<file path="src/rtl/histogram_object_locator.sv">
// Scans a finished frame's X/Y projection histograms, extracts the occupied-span
// bounding box and peak bin per axis, clears the histogram and strobes the result.
module histogram_object_locator #(
  parameter int NUM_BINS  = 256,
  parameter int COUNT_W   = 8,
  parameter int THRESHOLD = 1
) (
  input  logic               clk,
  input  logic               reset,
  input  logic               enable,
  input  logic               ready,
  output logic               readHistogram,
  input  logic [COUNT_W-1:0] xHistogramOut,
  input  logic [COUNT_W-1:0] yHistogramOut,
  input  logic               xValid,
  input  logic               yValid,
  output logic               clearHistogram,
  input  logic               histogramClear,
  output logic [7:0]         xMin,
  output logic [7:0]         xMax,
  output logic [7:0]         yMin,
  output logic [7:0]         yMax,
  output logic [7:0]         xPeak,
  output logic [7:0]         yPeak,
  output logic               objectFound,
  output logic               resultValid,
  output logic               busy
);

  localparam int CNT_W = $clog2(NUM_BINS) + 1;
  localparam logic [CNT_W-1:0]   FULL_CNT = CNT_W'(NUM_BINS);
  localparam logic [CNT_W-1:0]   LAST_BIN = CNT_W'(NUM_BINS - 1);
  localparam logic [COUNT_W-1:0] THRESH   = COUNT_W'(THRESHOLD);

  typedef enum logic [2:0] {
    IDLE     = 3'd0,
    REQUEST  = 3'd1,
    COLLECT  = 3'd2,
    CLEAR    = 3'd3,
    WAIT_CLR = 3'd4,
    DONE     = 3'd5
  } state_t;

  state_t state_r, nextState_s;

  logic [CNT_W-1:0]   xCnt_r, yCnt_r;
  logic [7:0]         xMin_r, xMax_r, xPeak_r, yMin_r, yMax_r, yPeak_r;
  logic [COUNT_W-1:0] xPeakCnt_r, yPeakCnt_r;
  logic               xFound_r, yFound_r;
  logic               xAccept_s, yAccept_s, xDone_s, yDone_s, startScan_s;

  function automatic logic isOccupied(input logic [COUNT_W-1:0] count);
    return count >= THRESH;
  endfunction

  function automatic logic [7:0] binIndex(input logic [CNT_W-1:0] cnt);
    return 8'(cnt);
  endfunction

  // An axis is done once its counter reaches NUM_BINS, including the bin landing this cycle
  assign xAccept_s   = (state_r == COLLECT) && xValid && (xCnt_r != FULL_CNT);
  assign yAccept_s   = (state_r == COLLECT) && yValid && (yCnt_r != FULL_CNT);
  assign xDone_s     = (xCnt_r == FULL_CNT) || (xAccept_s && (xCnt_r == LAST_BIN));
  assign yDone_s     = (yCnt_r == FULL_CNT) || (yAccept_s && (yCnt_r == LAST_BIN));
  assign startScan_s = (state_r == IDLE) && (nextState_s == REQUEST);

  // Next-state logic
  always_comb begin
    nextState_s = state_r;
    case (state_r)
      IDLE:     if (enable && ready) nextState_s = REQUEST; else nextState_s = IDLE;
      REQUEST:  nextState_s = COLLECT;
      COLLECT:  if (xDone_s && yDone_s) nextState_s = CLEAR; else nextState_s = COLLECT;
      CLEAR:    nextState_s = WAIT_CLR;
      WAIT_CLR: if (histogramClear) nextState_s = DONE; else nextState_s = WAIT_CLR;
      DONE:     nextState_s = IDLE;
      default:  nextState_s = IDLE;
    endcase
  end

  // State register; strobes are registered from the next state so they align with it
  always_ff @(posedge clk or negedge reset) begin
    if (!reset) begin
      state_r        <= IDLE;
      readHistogram  <= 1'b0;
      clearHistogram <= 1'b0;
      resultValid    <= 1'b0;
      busy           <= 1'b0;
    end else begin
      state_r        <= nextState_s;
      readHistogram  <= (nextState_s == REQUEST);
      clearHistogram <= (nextState_s == CLEAR);
      resultValid    <= (nextState_s == DONE);
      busy           <= (nextState_s != IDLE);
    end
  end

  // X axis scan accumulator
  always_ff @(posedge clk or negedge reset) begin
    if (!reset) begin
      xCnt_r <= '0; xMin_r <= 8'd0; xMax_r <= 8'd0; xPeak_r <= 8'd0;
      xPeakCnt_r <= '0; xFound_r <= 1'b0;
    end else if (startScan_s) begin
      xCnt_r <= '0; xMin_r <= 8'd0; xMax_r <= 8'd0; xPeak_r <= 8'd0;
      xPeakCnt_r <= '0; xFound_r <= 1'b0;
    end else if (xAccept_s) begin
      if (isOccupied(xHistogramOut)) begin
        if (!xFound_r) xMin_r <= binIndex(xCnt_r);
        xMax_r   <= binIndex(xCnt_r);
        xFound_r <= 1'b1;
      end
      // Strict compare keeps the lowest index on ties
      if (xHistogramOut > xPeakCnt_r) begin
        xPeakCnt_r <= xHistogramOut;
        xPeak_r    <= binIndex(xCnt_r);
      end
      xCnt_r <= xCnt_r + CNT_W'(1);
    end
  end

  // Y axis scan accumulator
  always_ff @(posedge clk or negedge reset) begin
    if (!reset) begin
      yCnt_r <= '0; yMin_r <= 8'd0; yMax_r <= 8'd0; yPeak_r <= 8'd0;
      yPeakCnt_r <= '0; yFound_r <= 1'b0;
    end else if (startScan_s) begin
      yCnt_r <= '0; yMin_r <= 8'd0; yMax_r <= 8'd0; yPeak_r <= 8'd0;
      yPeakCnt_r <= '0; yFound_r <= 1'b0;
    end else if (yAccept_s) begin
      if (isOccupied(yHistogramOut)) begin
        if (!yFound_r) yMin_r <= binIndex(yCnt_r);
        yMax_r   <= binIndex(yCnt_r);
        yFound_r <= 1'b1;
      end
      if (yHistogramOut > yPeakCnt_r) begin
        yPeakCnt_r <= yHistogramOut;
        yPeak_r    <= binIndex(yCnt_r);
      end
      yCnt_r <= yCnt_r + CNT_W'(1);
    end
  end

  // Result registers, loaded on entry to DONE and held until the next frame
  always_ff @(posedge clk or negedge reset) begin
    if (!reset) begin
      xMin <= 8'd0; xMax <= 8'd0; yMin <= 8'd0; yMax <= 8'd0;
      xPeak <= 8'd0; yPeak <= 8'd0; objectFound <= 1'b0;
    end else if (nextState_s == DONE) begin
      xMin        <= xFound_r ? xMin_r : 8'd0;
      xMax        <= xFound_r ? xMax_r : 8'd0;
      yMin        <= yFound_r ? yMin_r : 8'd0;
      yMax        <= yFound_r ? yMax_r : 8'd0;
      xPeak       <= xPeak_r;
      yPeak       <= yPeak_r;
      objectFound <= xFound_r && yFound_r;
    end
  end

endmodule

</file>
<file path="config.mk">
export PLATFORM = asap7
export DESIGN_NAME = histogram_object_locator
export DESIGN_NICKNAME = d
export VERILOG_FILES = /design/src/rtl/histogram_object_locator.sv
export SDC_FILE = /design/constraint.sdc
export NUM_CORES = 1
export LEC_CHECK = 0
export ABC_AREA = 1
export BUFFER_PORTS_ARGS = -buffer_cell BUFx2_ASAP7_75t_R
export CORE_ASPECT_RATIO = 0.75
export CORE_UTILIZATION = 45
export CORNER = TC
export CTS_CLUSTER_DIAMETER = 40
export DETAILED_ROUTE_END_ITERATION = 8
export PLACE_DENSITY = 0.75
export SETUP_SLACK_MARGIN = 50.0
export SLEW_MARGIN = 20
export SYNTH_ARGS = -nofsm -noshare
export SYNTH_HDL_FRONTEND = slang
export SYNTH_SLANG_ARGS = --single-unit
</file>
<file path="constraint.sdc">
# times in ps, capacitances in fF
create_clock -name clk -period 412 [get_ports clk]
set_input_delay 20.6 -clock clk [delete_from_list [all_inputs] [get_ports clk]]
set_output_delay 20.6 -clock clk [all_outputs]
set_load 1 [all_outputs]
</file>
==> results of run 1 <==
-- metal layers --
metal / vias to the layer above / wire length [um]
M7: - / 0
M6: 0 / 0
M5: 0 / 41
M4: 51 / 208
M3: 418 / 949
M2: 4210 / 870
M1: 2839 / -
-- placed cells by master, fill, tap and decap left out, types with 2 or more instances in the layout --
cell type / instances
AND2x2: 23
AND2x4: 2
AND3x1: 41
AND4x1: 2
AO21x1: 53
AO22x2: 8
AOI211x1: 2
AOI21x1: 20
BUFx10: 19
BUFx2: 120
BUFx3: 9
BUFx4: 2
BUFx6f: 5
BUFx8: 2
DFFASRHQNx1: 140
INVx1: 123
INVx2: 3
INVx3: 4
INVx4: 4
INVx5: 3
NAND2x1: 57
NAND2x2: 6
NAND3x1: 38
NOR2x1: 58
NOR2x2: 3
OA21x2: 6
OAI21x1: 101
OR3x1: 11
OR4x1: 7
TIEHIx1: 140
XNOR2x2: 9
XOR2x2: 8
-- metrics by stage --
| step | utilization, % | hold slack (ps) |
|---|---|---|
| 2_1_floorplan | - | -0.563 |
| 3_3_place_gp | 50.7 | 56.0 |
| 3_5_place_dp | 50.7 | 56.0 |
| 4_1_cts | 54.2 | 0.0312 |
| 5_1_grt | 54.3 | 1.07 |
| 6_report | 54.3 | 4.10 |
-- worst max-delay path, delay by kind of cell, from the launching register on --
kind | cells | cell delay, ps
simple gates | 2 | 78
buf+inv | 2 | 72
compound gates | 2 | 82
flops | 1 | 81
-- worst max path at each step --
stage                     startpoint                    end  slack (ps)  depth (start not counted)
4_1_cts         state_r[2]$_DFF_PN0_  yMax_r[3]$_DFFE_PN0P_          75                          6
5_1_grt         state_r[2]$_DFF_PN0_  yMax_r[3]$_DFFE_PN0P_          58                          6
6_report        state_r[2]$_DFF_PN0_  yMax_r[3]$_DFFE_PN0P_          68                          6
3_5_place_dp    state_r[2]$_DFF_PN0_  yMax_r[3]$_DFFE_PN0P_          66                          6
3_3_place_gp    state_r[2]$_DFF_PN0_  yMax_r[0]$_DFFE_PN0P_          73                          6
2_1_floorplan  xCnt_r[3]$_DFFE_PN0P_  xMin_r[6]$_DFFE_PN0P_         119                          9
-- final cells by class --
type	count	area share (%)
Clock buffer	23	3.21
Clock inverter	9	0.989
Inverter	131	4.44
Multi-Input combinational cell	462	37.3
Sequential cell	140	39.5
Tap cell	100	2.17
Tie cell	140	4.56
Timing Repair Buffer	134	7.75
-- power groups by stage --
stage               sequential (uW)  clock, uW  combinational, uW
CTS                             626        401                772
finish                          625        399                773
global placement                631          0                753
global route                    634        414                814
floorplan                       603          0                731
detailed placement              634          0                762
-- cells by family (layout without fill, tap and decap cells) --
logic type	after synthesis	in the layout	synth area share (%)
buffers and inverters	175	297	9.19
AOI/OAI and AO/OA	192	192	18.6
xor gates and xnor gates	18	18	2.55
other	1	140	0.0385
DFF	140	140	46.7
and+or+nand+nor	252	252	22.9
-- repair_timing --
item,4_1_cts,5_1_grt
setup buffers,0,0
endpoints found under the hold margin,94,3
hold buffers,42,3
endpoints found under the setup margin,0,0
==> impl_metrics.sql, run 1 <==
INSERT INTO impl_metrics (metric_group, metric, value, unit) VALUES
('floorplanning', 'dieWidth', '20.4', 'um'),
('detailed_routing', 'dr_total_vias', '7518', ''),
('timing', 'finalHoldViolations', '0', ''),
('critical_path', 'rr_startpoint', 'state_r[2]$_DFF_PN0_', ''),
('timing', 'setup_total_negative_slack', '0', 'ps'),
('critical_path', 'r2r_cells', '6', ''),
('synth', 'synthCells', '778', ''),
('critical_path', 'r2r-end', 'yMax_r[3]$_DFFE_PN0P_', ''),
('global_routing', 'track_usage', '8.22', '%'),
('synth', 'synth_cell_type_count', '39', ''),
('critical_path', 'cp-end-kind', 'flop', ''),
('pwr', 'internal_power', '1020', 'uW'),
('timing', 'max_clock_freq', '2910', 'MHz'),
('global_routing', 'grt_start_max_net_pins', '69', ''),
('synth', 'ys_seq_area_share', '46.7', '%'),
('timing', 'layout_worst_path_cycle_share', '83.4', '%'),
('detailed_routing', 'vias_per_cell', '6.60', ''),
('final_layout', 'reg_top3', 'xCnt_r (9), yCnt_r (9)', ''),
('pwr', 'cellLeakagePower', '0.0933', 'uW'),
('clock_network', 'clock_transition_at_the_register_clock_pins_on_the_worst_setup_and_hold_paths_after_cts', '16', 'ps'),
('detailed_routing', 'drtPass1Iterations', '3', ''),
('pwr', 'power.net_switching', '773', 'uW'),
('synth', 'ys_top_cells_by_area', 'DFFASRHQNx1, OAI21x1, NAND3x1', ''),
('global_routing', 'top_usage_layer', 'M2', ''),
('final_layout', 'filler_cell_count', '1263', ''),
('final_layout', 'regArea', '53.1', 'um^2'),
('global_routing', 'vias_in_the_first_global_route', '6838', ''),
('final_layout', 'insertedDiodeCount', '0', ''),
('timing', 'maxSlewHeadroom', '45.5', '%'),
('clock_network', 'tritoncts_clock_tree', 'built', ''),
('global_routing', 'grt.m2_usage', '21.7', '%'),
('critical_path', 'r2r_slack', '68', 'ps'),
('placed_design', 'dp_slack', '66.2', 'ps'),
('clock_network', 'clock_tree.htree_level_count', '4', ''),
('timing', 'timing.clock.skew', '9.76', 'ps'),
('placed_design', 'hpwlAfterDp', '1.49', 'mm'),
('synth', 'dominantRegCellSynth', 'DFFASRHQNx1', ''),
('synth', 'async_flop_share', '100', '%'),
('clock_network', 'cts_root_buffer', 'BUFx4', ''),
('floorplanning', 'design.portCount', '76', ''),
('min_path', 'hold_path_class', 'in -> reg', ''),
('critical_path', 'highest_cell_delay_on_the_worst_timing_path', '81', 'ps'),
('timing', 'rsz0062_at_grt', 'no', ''),
('detailed_routing', 'drt-wirelength-per-cell', '1.82', 'um'),
('clock_network', 'cts-buffers-inserted', '17', ''),
('detailed_routing', 'drt-total-wl', '2.07', 'mm'),
('synth', 'synth_top_area_share', '46.7', '%'),
('detailed_routing', 'residual_antenna_violating_net_count_after_detailed_routing', '0', ''),
('final_layout', 'area_delta_synth_final', '18.1', '%'),
('critical_path', 'critPathMostFrequentCell', 'INVx3', ''),
('synth', 'yosysTopAreaCell', 'DFFASRHQNx1', ''),
('global_routing', 'grt_pass1_wl', '3.40', 'mm'),
('pwr', 'sw_frac_of_total', '43.1', '%'),
('min_path', 'min_to', 'xPeakCnt_r[2]$_DFFE_PN0P_', ''),
('timing', 'period_needed', '344', 'ps'),
('detailed_routing', 'drcViolationCount', '0', ''),
('min_path', 'worst_hold_path.num_cells', '5', ''),
('status', 'status', 'completed', ''),
('final_layout', 'multiInputGateArea', '50.1', 'um^2'),
('synth', 'post_synth.cell_area_avg', '0.146', 'um^2'),
('pwr', 'power_density', '13400', 'nW/um^2'),
('timing', 'timing.final.max_slew_violations', '0', ''),
('placed_design', 'detailed_place.area', '125', 'um^2'),
('floorplanning', 'core.rowCount', '50', ''),
('pwr', 'report.power.total', '1800', 'uW'),
('timing', 'setup-violations-final', '0', ''),
('critical_path', 'critical_path_peak_fanout', '16', ''),
('synth', 'synth_common_cells', 'DFFASRHQNx1, INVx1, OAI21x1', ''),
('clock_network', 'insertion_delay', '88', 'ps'),
('floorplanning', 'design.die.area', '321', 'um^2'),
('pwr', 'irDropWorstVdd', '4080', 'uV');
(Power assumes the default switching activity.)
==> inputs of run 2 (changes only) <==
--- a/config.mk
+++ b/config.mk
@@ -5,7 +5,7 @@
 export SDC_FILE = /design/constraint.sdc
 export NUM_CORES = 1
 export LEC_CHECK = 0
-export ABC_AREA = 1
+export ABC_AREA = 0
 export BUFFER_PORTS_ARGS = -buffer_cell BUFx2_ASAP7_75t_R
 export CORE_ASPECT_RATIO = 0.75
 export CORE_UTILIZATION = 45
==> constraint.sdc (replaced) <==
# times in ps, capacitances in fF
create_clock -name clk -period 320 [get_ports clk]
set_input_delay 16 -clock clk [delete_from_list [all_inputs] [get_ports clk]]
set_output_delay 16 -clock clk [all_outputs]
set_load 1 [all_outputs]
==> run 2 against run 1 <==
Net effect:
- sequential share of layout area up 0.48 points
- register-to-register slack worse by 34 ps
- total power up 52%
- combinational power up 58%
- count of clock-buffer cells in the layout down 2
- worst hold slack better by 1.1 ps
- clock skew down 4.2 ps
- setup slack worse by 34 ps
- maximum frequency up 20%
==> impl_metrics.sql, run 2 <==
INSERT INTO impl_metrics (metric_group, metric, value, unit) VALUES
('status', 'status', 'completed', ''),
('synth', 'ys_seq_area_share', '50.3', '%'),
('critical_path', 'criticalPathCategory', 'reg -> reg', ''),
('timing', 'worst_slew_pin_slew', '146', 'ps'),
('critical_path', 'cp-end-kind', 'flop', ''),
('detailed_routing', 'drtPass1Iterations', '6', ''),
('detailed_routing', 'detailedRoute.firstIterationViolations', '190', ''),
('critical_path', 'rr_startpoint', 'state_r[1]$_DFF_PN0_', ''),
('synth', 'post_synth.cell_area_avg', '0.159', 'um^2'),
('synth', 'yosysWarnings', '1', ''),
('floorplanning', 'design.die.area', '300', 'um^2'),
('placed_design', 'io_port_bufs', '75', ''),
('timing', 'setup-violations-final', '0', ''),
('timing', 'timing.final.max_slew_violations', '0', ''),
('final_layout', 'insertedDiodeCount', '0', ''),
('synth', 'synth_cell_type_count', '37', ''),
('final_layout', 'reg_top3', 'xCnt_r (9), yCnt_r (9)', ''),
('final_layout', 'area_delta_synth_final', '25.7', '%'),
('critical_path', 'setup_crit_start', 'state_r[1]$_DFF_PN0_', ''),
('global_routing', 'grt_start_max_net_pins', '79', ''),
('detailed_routing', 'drcViolationCount', '0', ''),
('critical_path', 'worstPathArrival', '350', 'ps'),
('final_layout', 'fin_nets', '986', ''),
('synth', 'ys_ff_latch', '140', ''),
('synth', 'synthCells', '665', ''),
('timing', 'layout_worst_path_cycle_share', '89.1', '%'),
('synth', 'dominantRegCellSynth', 'DFFASRHQNx1', ''),
('detailed_routing', 'residual_antenna_violating_net_count_after_detailed_routing', '0', ''),
('critical_path', 'highest_cell_delay_on_the_worst_timing_path', '63', 'ps'),
('critical_path', 'path_cells', 'BUFx3 -> OR4x1 -> AO221x2 -> AOI21x1 -> BUFx3 -> OA21x2', ''),
('global_routing', 'grt_pass1_wl', '3.36', 'mm'),
('run', 'timing.max_cap.violations', '0', ''),
('detailed_routing', 'drt-wirelength-per-cell', '1.99', 'um'),
('timing', 'max_clock_freq', '3510', 'MHz'),
('timing', 'rsz0062_at_grt', 'yes', ''),
('synth', 'ys_top_cells_by_area', 'DFFASRHQNx1, OAI21x1, OA21x2', ''),
('synth', 'synthesis.area', '105', 'um^2'),
('global_routing', 'gr-total-overflow', '0', ''),
('timing', 'period_needed', '285', 'ps'),
('floorplanning', 'height_of_the_chip', '15.3', 'um'),
('synth', 'synth_top_area_share', '50.3', '%'),
('timing', 'finalHoldViolations', '0', ''),
('clock_network', 'cts_root_buffer', 'BUFx4', ''),
('synth', 'yosysTopAreaCell', 'DFFASRHQNx1', ''),
('synth', 'synth_common_cells', 'DFFASRHQNx1, INVx1, OAI21x1', ''),
('floorplanning', 'initial_utilization', '46.2', '%'),
('global_routing', 'track_usage', '8.81', '%'),
('timing', 'maxSlewHeadroom', '54.4', '%'),
('detailed_routing', 'drt-total-wl', '2.14', 'mm'),
('min_path', 'hold_path_class', 'in -> async', ''),
('detailed_routing', 'dr_total_vias', '7363', ''),
('synth', 'yosys.cell_count.top_type', 'DFFASRHQNx1', ''),
('pwr', 'irDropWorstVdd', '5100', 'uV'),
('critical_path', 'critical_path_peak_fanout', '7', ''),
('placed_design', 'hpwlAfterDp', '1.43', 'mm'),
('floorplanning', 'design.core.area', '228', 'um^2'),
('global_routing', 'vias_in_the_first_global_route', '6515', ''),
('detailed_routing', 'vias_per_cell', '6.87', ''),
('timing', 'timing.clock.skew', '5.52', 'ps'),
('synth', 'async_flop_share', '100', '%'),
('clock_network', 'cts.sink_count', '140', ''),
('clock_network', 'clock_tree.htree_level_count', '4', ''),
('pwr', 'report.power.total', '2740', 'uW'),
('clock_network', 'clockBufferDepth', '2', ''),
('final_layout', 'layout-drive-gt1-share', '38.1', '%'),
('clock_network', 'cts-buffers-inserted', '17', ''),
('pwr', 'power_density', '20600', 'nW/um^2'),
('critical_path', 'critical_path.slowest_cell', 'DFFASRHQNx1', ''),
('clock_network', 'tritoncts_clock_tree', 'built', ''),
('pwr', 'cellLeakagePower', '0.0933', 'uW'),
('floorplanning', 'core.rowCount', '48', ''),
('timing', 'setup_total_negative_slack', '0', 'ps'),
('clock_network', 'clock_transition_at_the_register_clock_pins_on_the_worst_setup_and_hold_paths_after_cts', '16', 'ps'),
('critical_path', 'cp.required', '385', 'ps'),
('critical_path', 'critical_path.startpoint_type', 'flop', ''),
('floorplanning', 'dieWidth', '19.7', 'um'),
('placed_design', 'gp_congestion', '0.544', ''),
('floorplanning', 'design.portCount', '76', ''),
('critical_path', 'critPathMostFrequentCell', 'BUFx3', ''),
('final_layout', 'layout.cells.most_common_list', 'DFFASRHQNx1, TIEHIx1, BUFx2', ''),
('clock_network', 'insertion_delay', '85', 'ps');
run 2: cell types whose count changed in the layout (fill, tap and decap cells not counted), moves of 30 or more:
cell     previous run  this run
OR3x1              11        50
OAI21x1           101        60
INVx1             123        76
OA21x2              6        46
AND3x1             41        11
NAND3x1            38         1
BUFx3               9        58
AO21x1             53         4
run 2: cells by family after synthesis:
family	after synthesis	share of synthesized area, %
AO/OA/AOI/OAI	184	22.6
AND/OR/NAND/NOR	184	16.2
flip-flops	140	50.3
buffers and inverters	131	7.19
XOR/XNOR	21	3.19
adder cells (fa/ha/maj)	4	0.498
other	1	0.0415
run 2: area by class of cell:
type,instances,area (um^2)
fill,1198,95.6
multi-input combinational,393,45.5
clock inverter,11,1.21
tap,96,2.80
tie,140,6.12
inverter,80,3.62
sequential,140,53.1
clock buffer,21,4.02
timing repair buffer,191,16.2
run 2: through the flow:
stage / worst slack [ps] / utilization, % / instance area [um^2] / std cells / hold slack [ps]
after floorplan: 22.5 / - / 113 / 804 / -5.16
after global placement: 19.9 / 53.0 / 121 / 971 / 36.5
after detailed placement: 14.2 / 53.0 / 121 / 971 / 36.2
after CTS: 38.7 / 57.9 / 132 / 1067 / 3.25
after global routing: 31.0 / 58.1 / 133 / 1072 / 3.42
final: 34.7 / 58.1 / 133 / 1072 / 5.25
run 2: routing by layer:
| metal | track usage [%] | wire length, um | up-vias |
|---|---|---|---|
| M1 | - | - | 2733 |
| M2 | 22.7 | 839 | 4042 |
| M3 | 16.2 | 981 | 542 |
| M4 | 2.69 | 281 | 46 |
| M5 | 1.71 | 36 | 0 |
| M6 | 0 | 0 | 0 |
| M7 | 0 | 0 | - |
run 2: path summary, 6_finish.rpt:
| path | cells past startpoint | end | slack, ps |
|---|---|---|---|
| max in group asynchronous | 5 | xCnt_r[3]$_DFFE_PN0P_ | 249 |
| worst min register to register | 1 | xMax[2]$_DFFE_PN0P_ | 56 |
| worst max register to register | 6 | xPeak_r[4]$_DFFE_PN0P_ | 35 |
| worst min-delay path | 5 | state_r[2]$_DFF_PN0_ | 5 |
| min in group clk | 5 | xPeakCnt_r[2]$_DFFE_PN0P_ | 5 |
| worst max-delay path | 6 | xPeak_r[4]$_DFFE_PN0P_ | 35 |
run 2: power breakdown:
group	internal (uW)	total, uW	switching (uW)
registers	849	1020	174
logic	638	1220	579
clock network	275	495	220
total	1760	2740	973
run 2: what timing repair did:
item | in CTS | in global routing
hold buffers | 37 | 0
cloned | 1 | 3
hold endpoints to repair | 49 | 0
resized for setup | 20 | 7
setup buffers | 26 | 2
setup endpoints to repair | 108 | 87
pin swaps | 24 | 19
run 2: critical path: cells and delay by family, from the launching register on:
family,cells,cell delay [ps]
AO/OA/AOI/OAI,3,98
buffers and inverters,2,58
flip-flops,1,63
AND/OR/NAND/NOR,1,44
==> inputs of run 3 (changes only) <==
--- a/config.mk
+++ b/config.mk
@@ -12,9 +12,8 @@
 export CORNER = TC
 export CTS_CLUSTER_DIAMETER = 40
 export DETAILED_ROUTE_END_ITERATION = 8
-export PLACE_DENSITY = 0.75
+export PLACE_DENSITY = 0.65
 export SETUP_SLACK_MARGIN = 50.0
-export SLEW_MARGIN = 20
 export SYNTH_ARGS = -nofsm -noshare
 export SYNTH_HDL_FRONTEND = slang
 export SYNTH_SLANG_ARGS = --single-unit
==> run 3 against run 2 <==
Net effect:
- total power up 0.79%
- global-route usage down 0.15 points
- via count up 1.2%
- non-clock buffer count up 24
- core utilization up 1.4 points
- critical path depth unchanged
- clock skew up 4.3 ps
- sequential share of layout area down 0.94 points
- combinational power about the same
- routed wire length up 1.3%
- maximum frequency down 0.90%
- sequential cell count unchanged
- critical path type unchanged
- highest routed layer unchanged
==> impl_metrics.sql, run 3 (synthesized netlist as in run 2, its figures left out) <==
INSERT INTO impl_metrics (metric_group, metric, value, unit) VALUES
('status', 'status', 'completed', ''),
('global_routing', 'grt_start_max_net_pins', '61', ''),
('global_routing', 'track_usage', '8.66', '%'),
('clock_network', 'cts_root_buffer', 'BUFx4', ''),
('global_routing', 'grt_pass1_wl', '3.35', 'mm'),
('placed_design', 'io_port_bufs', '75', ''),
('detailed_routing', 'drtPass1Iterations', '4', ''),
('placed_design', 'hpwlAfterDp', '1.44', 'mm'),
('timing', 'worst_slack', '32.1', 'ps'),
('clock_network', 'clock_transition_at_the_register_clock_pins_on_the_worst_setup_and_hold_paths_after_cts', '17', 'ps'),
('final_layout', 'reg_top3', 'xCnt_r (9), yCnt_r (9)', ''),
('floorplanning', 'initial_utilization', '46.2', '%'),
('detailed_routing', 'length_of_routed_m3_wiring', '1.03', 'mm'),
('min_path', 'hold_path_class', 'in -> reg', ''),
('floorplanning', 'design.portCount', '76', ''),
('critical_path', 'critical_path.startpoint_type', 'flop', ''),
('timing', 'worst_slew_pin_slew', '138', 'ps'),
('global_routing', 'vias_in_the_first_global_route', '6827', ''),
('final_layout', 'insertedDiodeCount', '0', ''),
('timing', 'maxSlewHeadroom', '56.9', '%'),
('placed_design', 'gp_congestion', '0.542', ''),
('detailed_routing', 'm4RoutedLength', '221', 'um'),
('clock_network', 'tritoncts_clock_tree', 'built', ''),
('global_routing', 'gr-total-overflow', '0', ''),
('placed_design', 'dp_slack', '18.7', 'ps'),
('clock_network', 'clock_tree.htree_level_count', '4', ''),
('critical_path', 'critical_path_peak_fanout', '46', ''),
('detailed_routing', 'detailedRoute.firstIterationViolations', '154', ''),
('clock_network', 'insertion_delay', '88', 'ps'),
('timing', 'period_needed', '288', 'ps'),
('critical_path', 'cp.required', '385', 'ps'),
('timing', 'max_clock_freq', '3470', 'MHz'),
('final_layout', 'fin_nets', '1011', ''),
('timing', 'timing.final.max_slew_violations', '0', ''),
('critical_path', 'criticalPathCategory', 'reg -> reg', ''),
('critical_path', 'r2r_cells', '6', ''),
('run', 'timing.max_cap.violations', '0', ''),
('timing', 'whs', '4.86', 'ps'),
('clock_network', 'cts.sink_count', '140', ''),
('floorplanning', 'core.rowCount', '48', ''),
('critical_path', 'cp-end-kind', 'flop', ''),
('timing', 'finalHoldViolations', '0', ''),
('final_layout', 'regArea', '53.1', 'um^2'),
('final_layout', 'layout.cells.most_common_list', 'DFFASRHQNx1, TIEHIx1, BUFx2', ''),
('detailed_routing', 'drcViolationCount', '0', ''),
('final_layout', 'multiInputGateArea', '45.7', 'um^2'),
('pwr', 'cellLeakagePower', '0.100', 'uW'),
('pwr', 'power_density', '20300', 'nW/um^2'),
('floorplanning', 'height_of_the_chip', '15.3', 'um'),
('final_layout', 'filler_cell_count', '1129', ''),
('timing', 'rsz0062_at_grt', 'yes', ''),
('detailed_routing', 'wl_m2', '870', 'um'),
('timing', 'layout_worst_path_cycle_share', '90.0', '%'),
('detailed_routing', 'drt-total-wl', '2.17', 'mm'),
('final_layout', 'layout-drive-gt1-share', '39.7', '%'),
('pwr', 'irDropWorstVdd', '5800', 'uV'),
('timing', 'setup_total_negative_slack', '0', 'ps'),
('final_layout', 'area_delta_synth_final', '28.7', '%'),
('detailed_routing', 'residual_antenna_violating_net_count_after_detailed_routing', '0', ''),
('floorplanning', 'design.core.area', '228', 'um^2'),
('floorplanning', 'dieWidth', '19.7', 'um'),
('detailed_routing', 'dr_total_vias', '7452', ''),
('timing', 'setup-violations-final', '0', ''),
('clock_network', 'clockBufferDepth', '2', ''),
('pwr', 'report.power.total', '2760', 'uW'),
('timing', 'timing.clock.skew', '9.84', 'ps'),
('detailed_routing', 'drt-wirelength-per-cell', '1.97', 'um'),
('detailed_routing', 'vias_per_cell', '6.79', ''),
('floorplanning', 'design.die.area', '300', 'um^2'),
('clock_network', 'cts-buffers-inserted', '17', ''),
('final_layout', 'layout.core_utilization', '59.5', '%'),
('min_path', 'worst_hold_path.num_cells', '5', ''),
('critical_path', 'worstPathArrival', '353', 'ps');
-- run 3: changes by cell type in the layout (fill, tap and decap cells not counted), moves of 3 or more --
| cell | previous run | this run |
|---|---|---|
| BUFx2 | 113 | 120 |
| BUFx12f | 0 | 6 |
| BUFx3 | 58 | 68 |
| INVx6 | 1 | 6 |
| BUFx10 | 20 | 17 |
| INVx5 | 5 | 2 |
-- run 3: timing repair --
action                                  CTS  global route
hold endpoints to repair                 81            29
hold buffers                             39             7
setup buffers                            23            17
endpoints found under the setup margin   79           116
pin swaps                                12            32
gates cloned                              1             8
-- run 3: stage by stage --
step | area [um^2] | cells
4_1_cts | 132 | 1065
3_3_place_gp | 121 | 970
5_1_grt | 136 | 1097
3_5_place_dp | 121 | 970
6_report | 136 | 1097
2_1_floorplan | 113 | 804
-- run 3: area by class of cell --
cell class	count	share of cell area, %
tie	140	4.51
multi-input combinational	394	33.6
clock inverter	14	1.18
sequential	140	39.1
tap	96	2.06
clock buffer	18	2.61
timing repair buffer	215	14.2
inverter	80	2.70
-- run 3: path summary, 6_finish.rpt --
kind,start,endpoint,slack (ps)
max,state_r[1]$_DFF_PN0_,yPeak_r[1]$_DFFE_PN0P_,32
min,yHistogramOut[2],yPeakCnt_r[2]$_DFFE_PN0P_,5
max reg2reg,state_r[1]$_DFF_PN0_,yPeak_r[1]$_DFFE_PN0P_,32
min reg2reg,xMin[1]$_DFFE_PN0P_,xMin[1]$_DFFE_PN0P_,56
max in group asynchronous,reset,yMax[4]$_DFFE_PN0P_,237
min in group asynchronous,reset,xPeak_r[1]$_DFFE_PN0P_,15
-- run 3: critical path, cell delays in order, from the launching register on --
cell         delay, ps
DFFASRHQNx1         76
BUFx3               33
AND4x1              22
NAND2x1             22
BUFx10              33
AO221x1             39
OA21x2              22
-- run 3: power breakdown --
group	internal (uW)	switching [uW]	total, uW
combinational	662	583	1250
clock	254	233	487
sequential	848	176	1020
-- run 3: per-layer routing --
layer / GRT usage, % / vias up / share of wire, %
M7: 0 / - / 0
M6: 0 / 0 / 0
M5: 1.98 / 0 / 2.0
M4: 2.54 / 53 / 10
M3: 16.7 / 443 / 48
M2: 21.2 / 4170 / 40
M1: - / 2786 / -
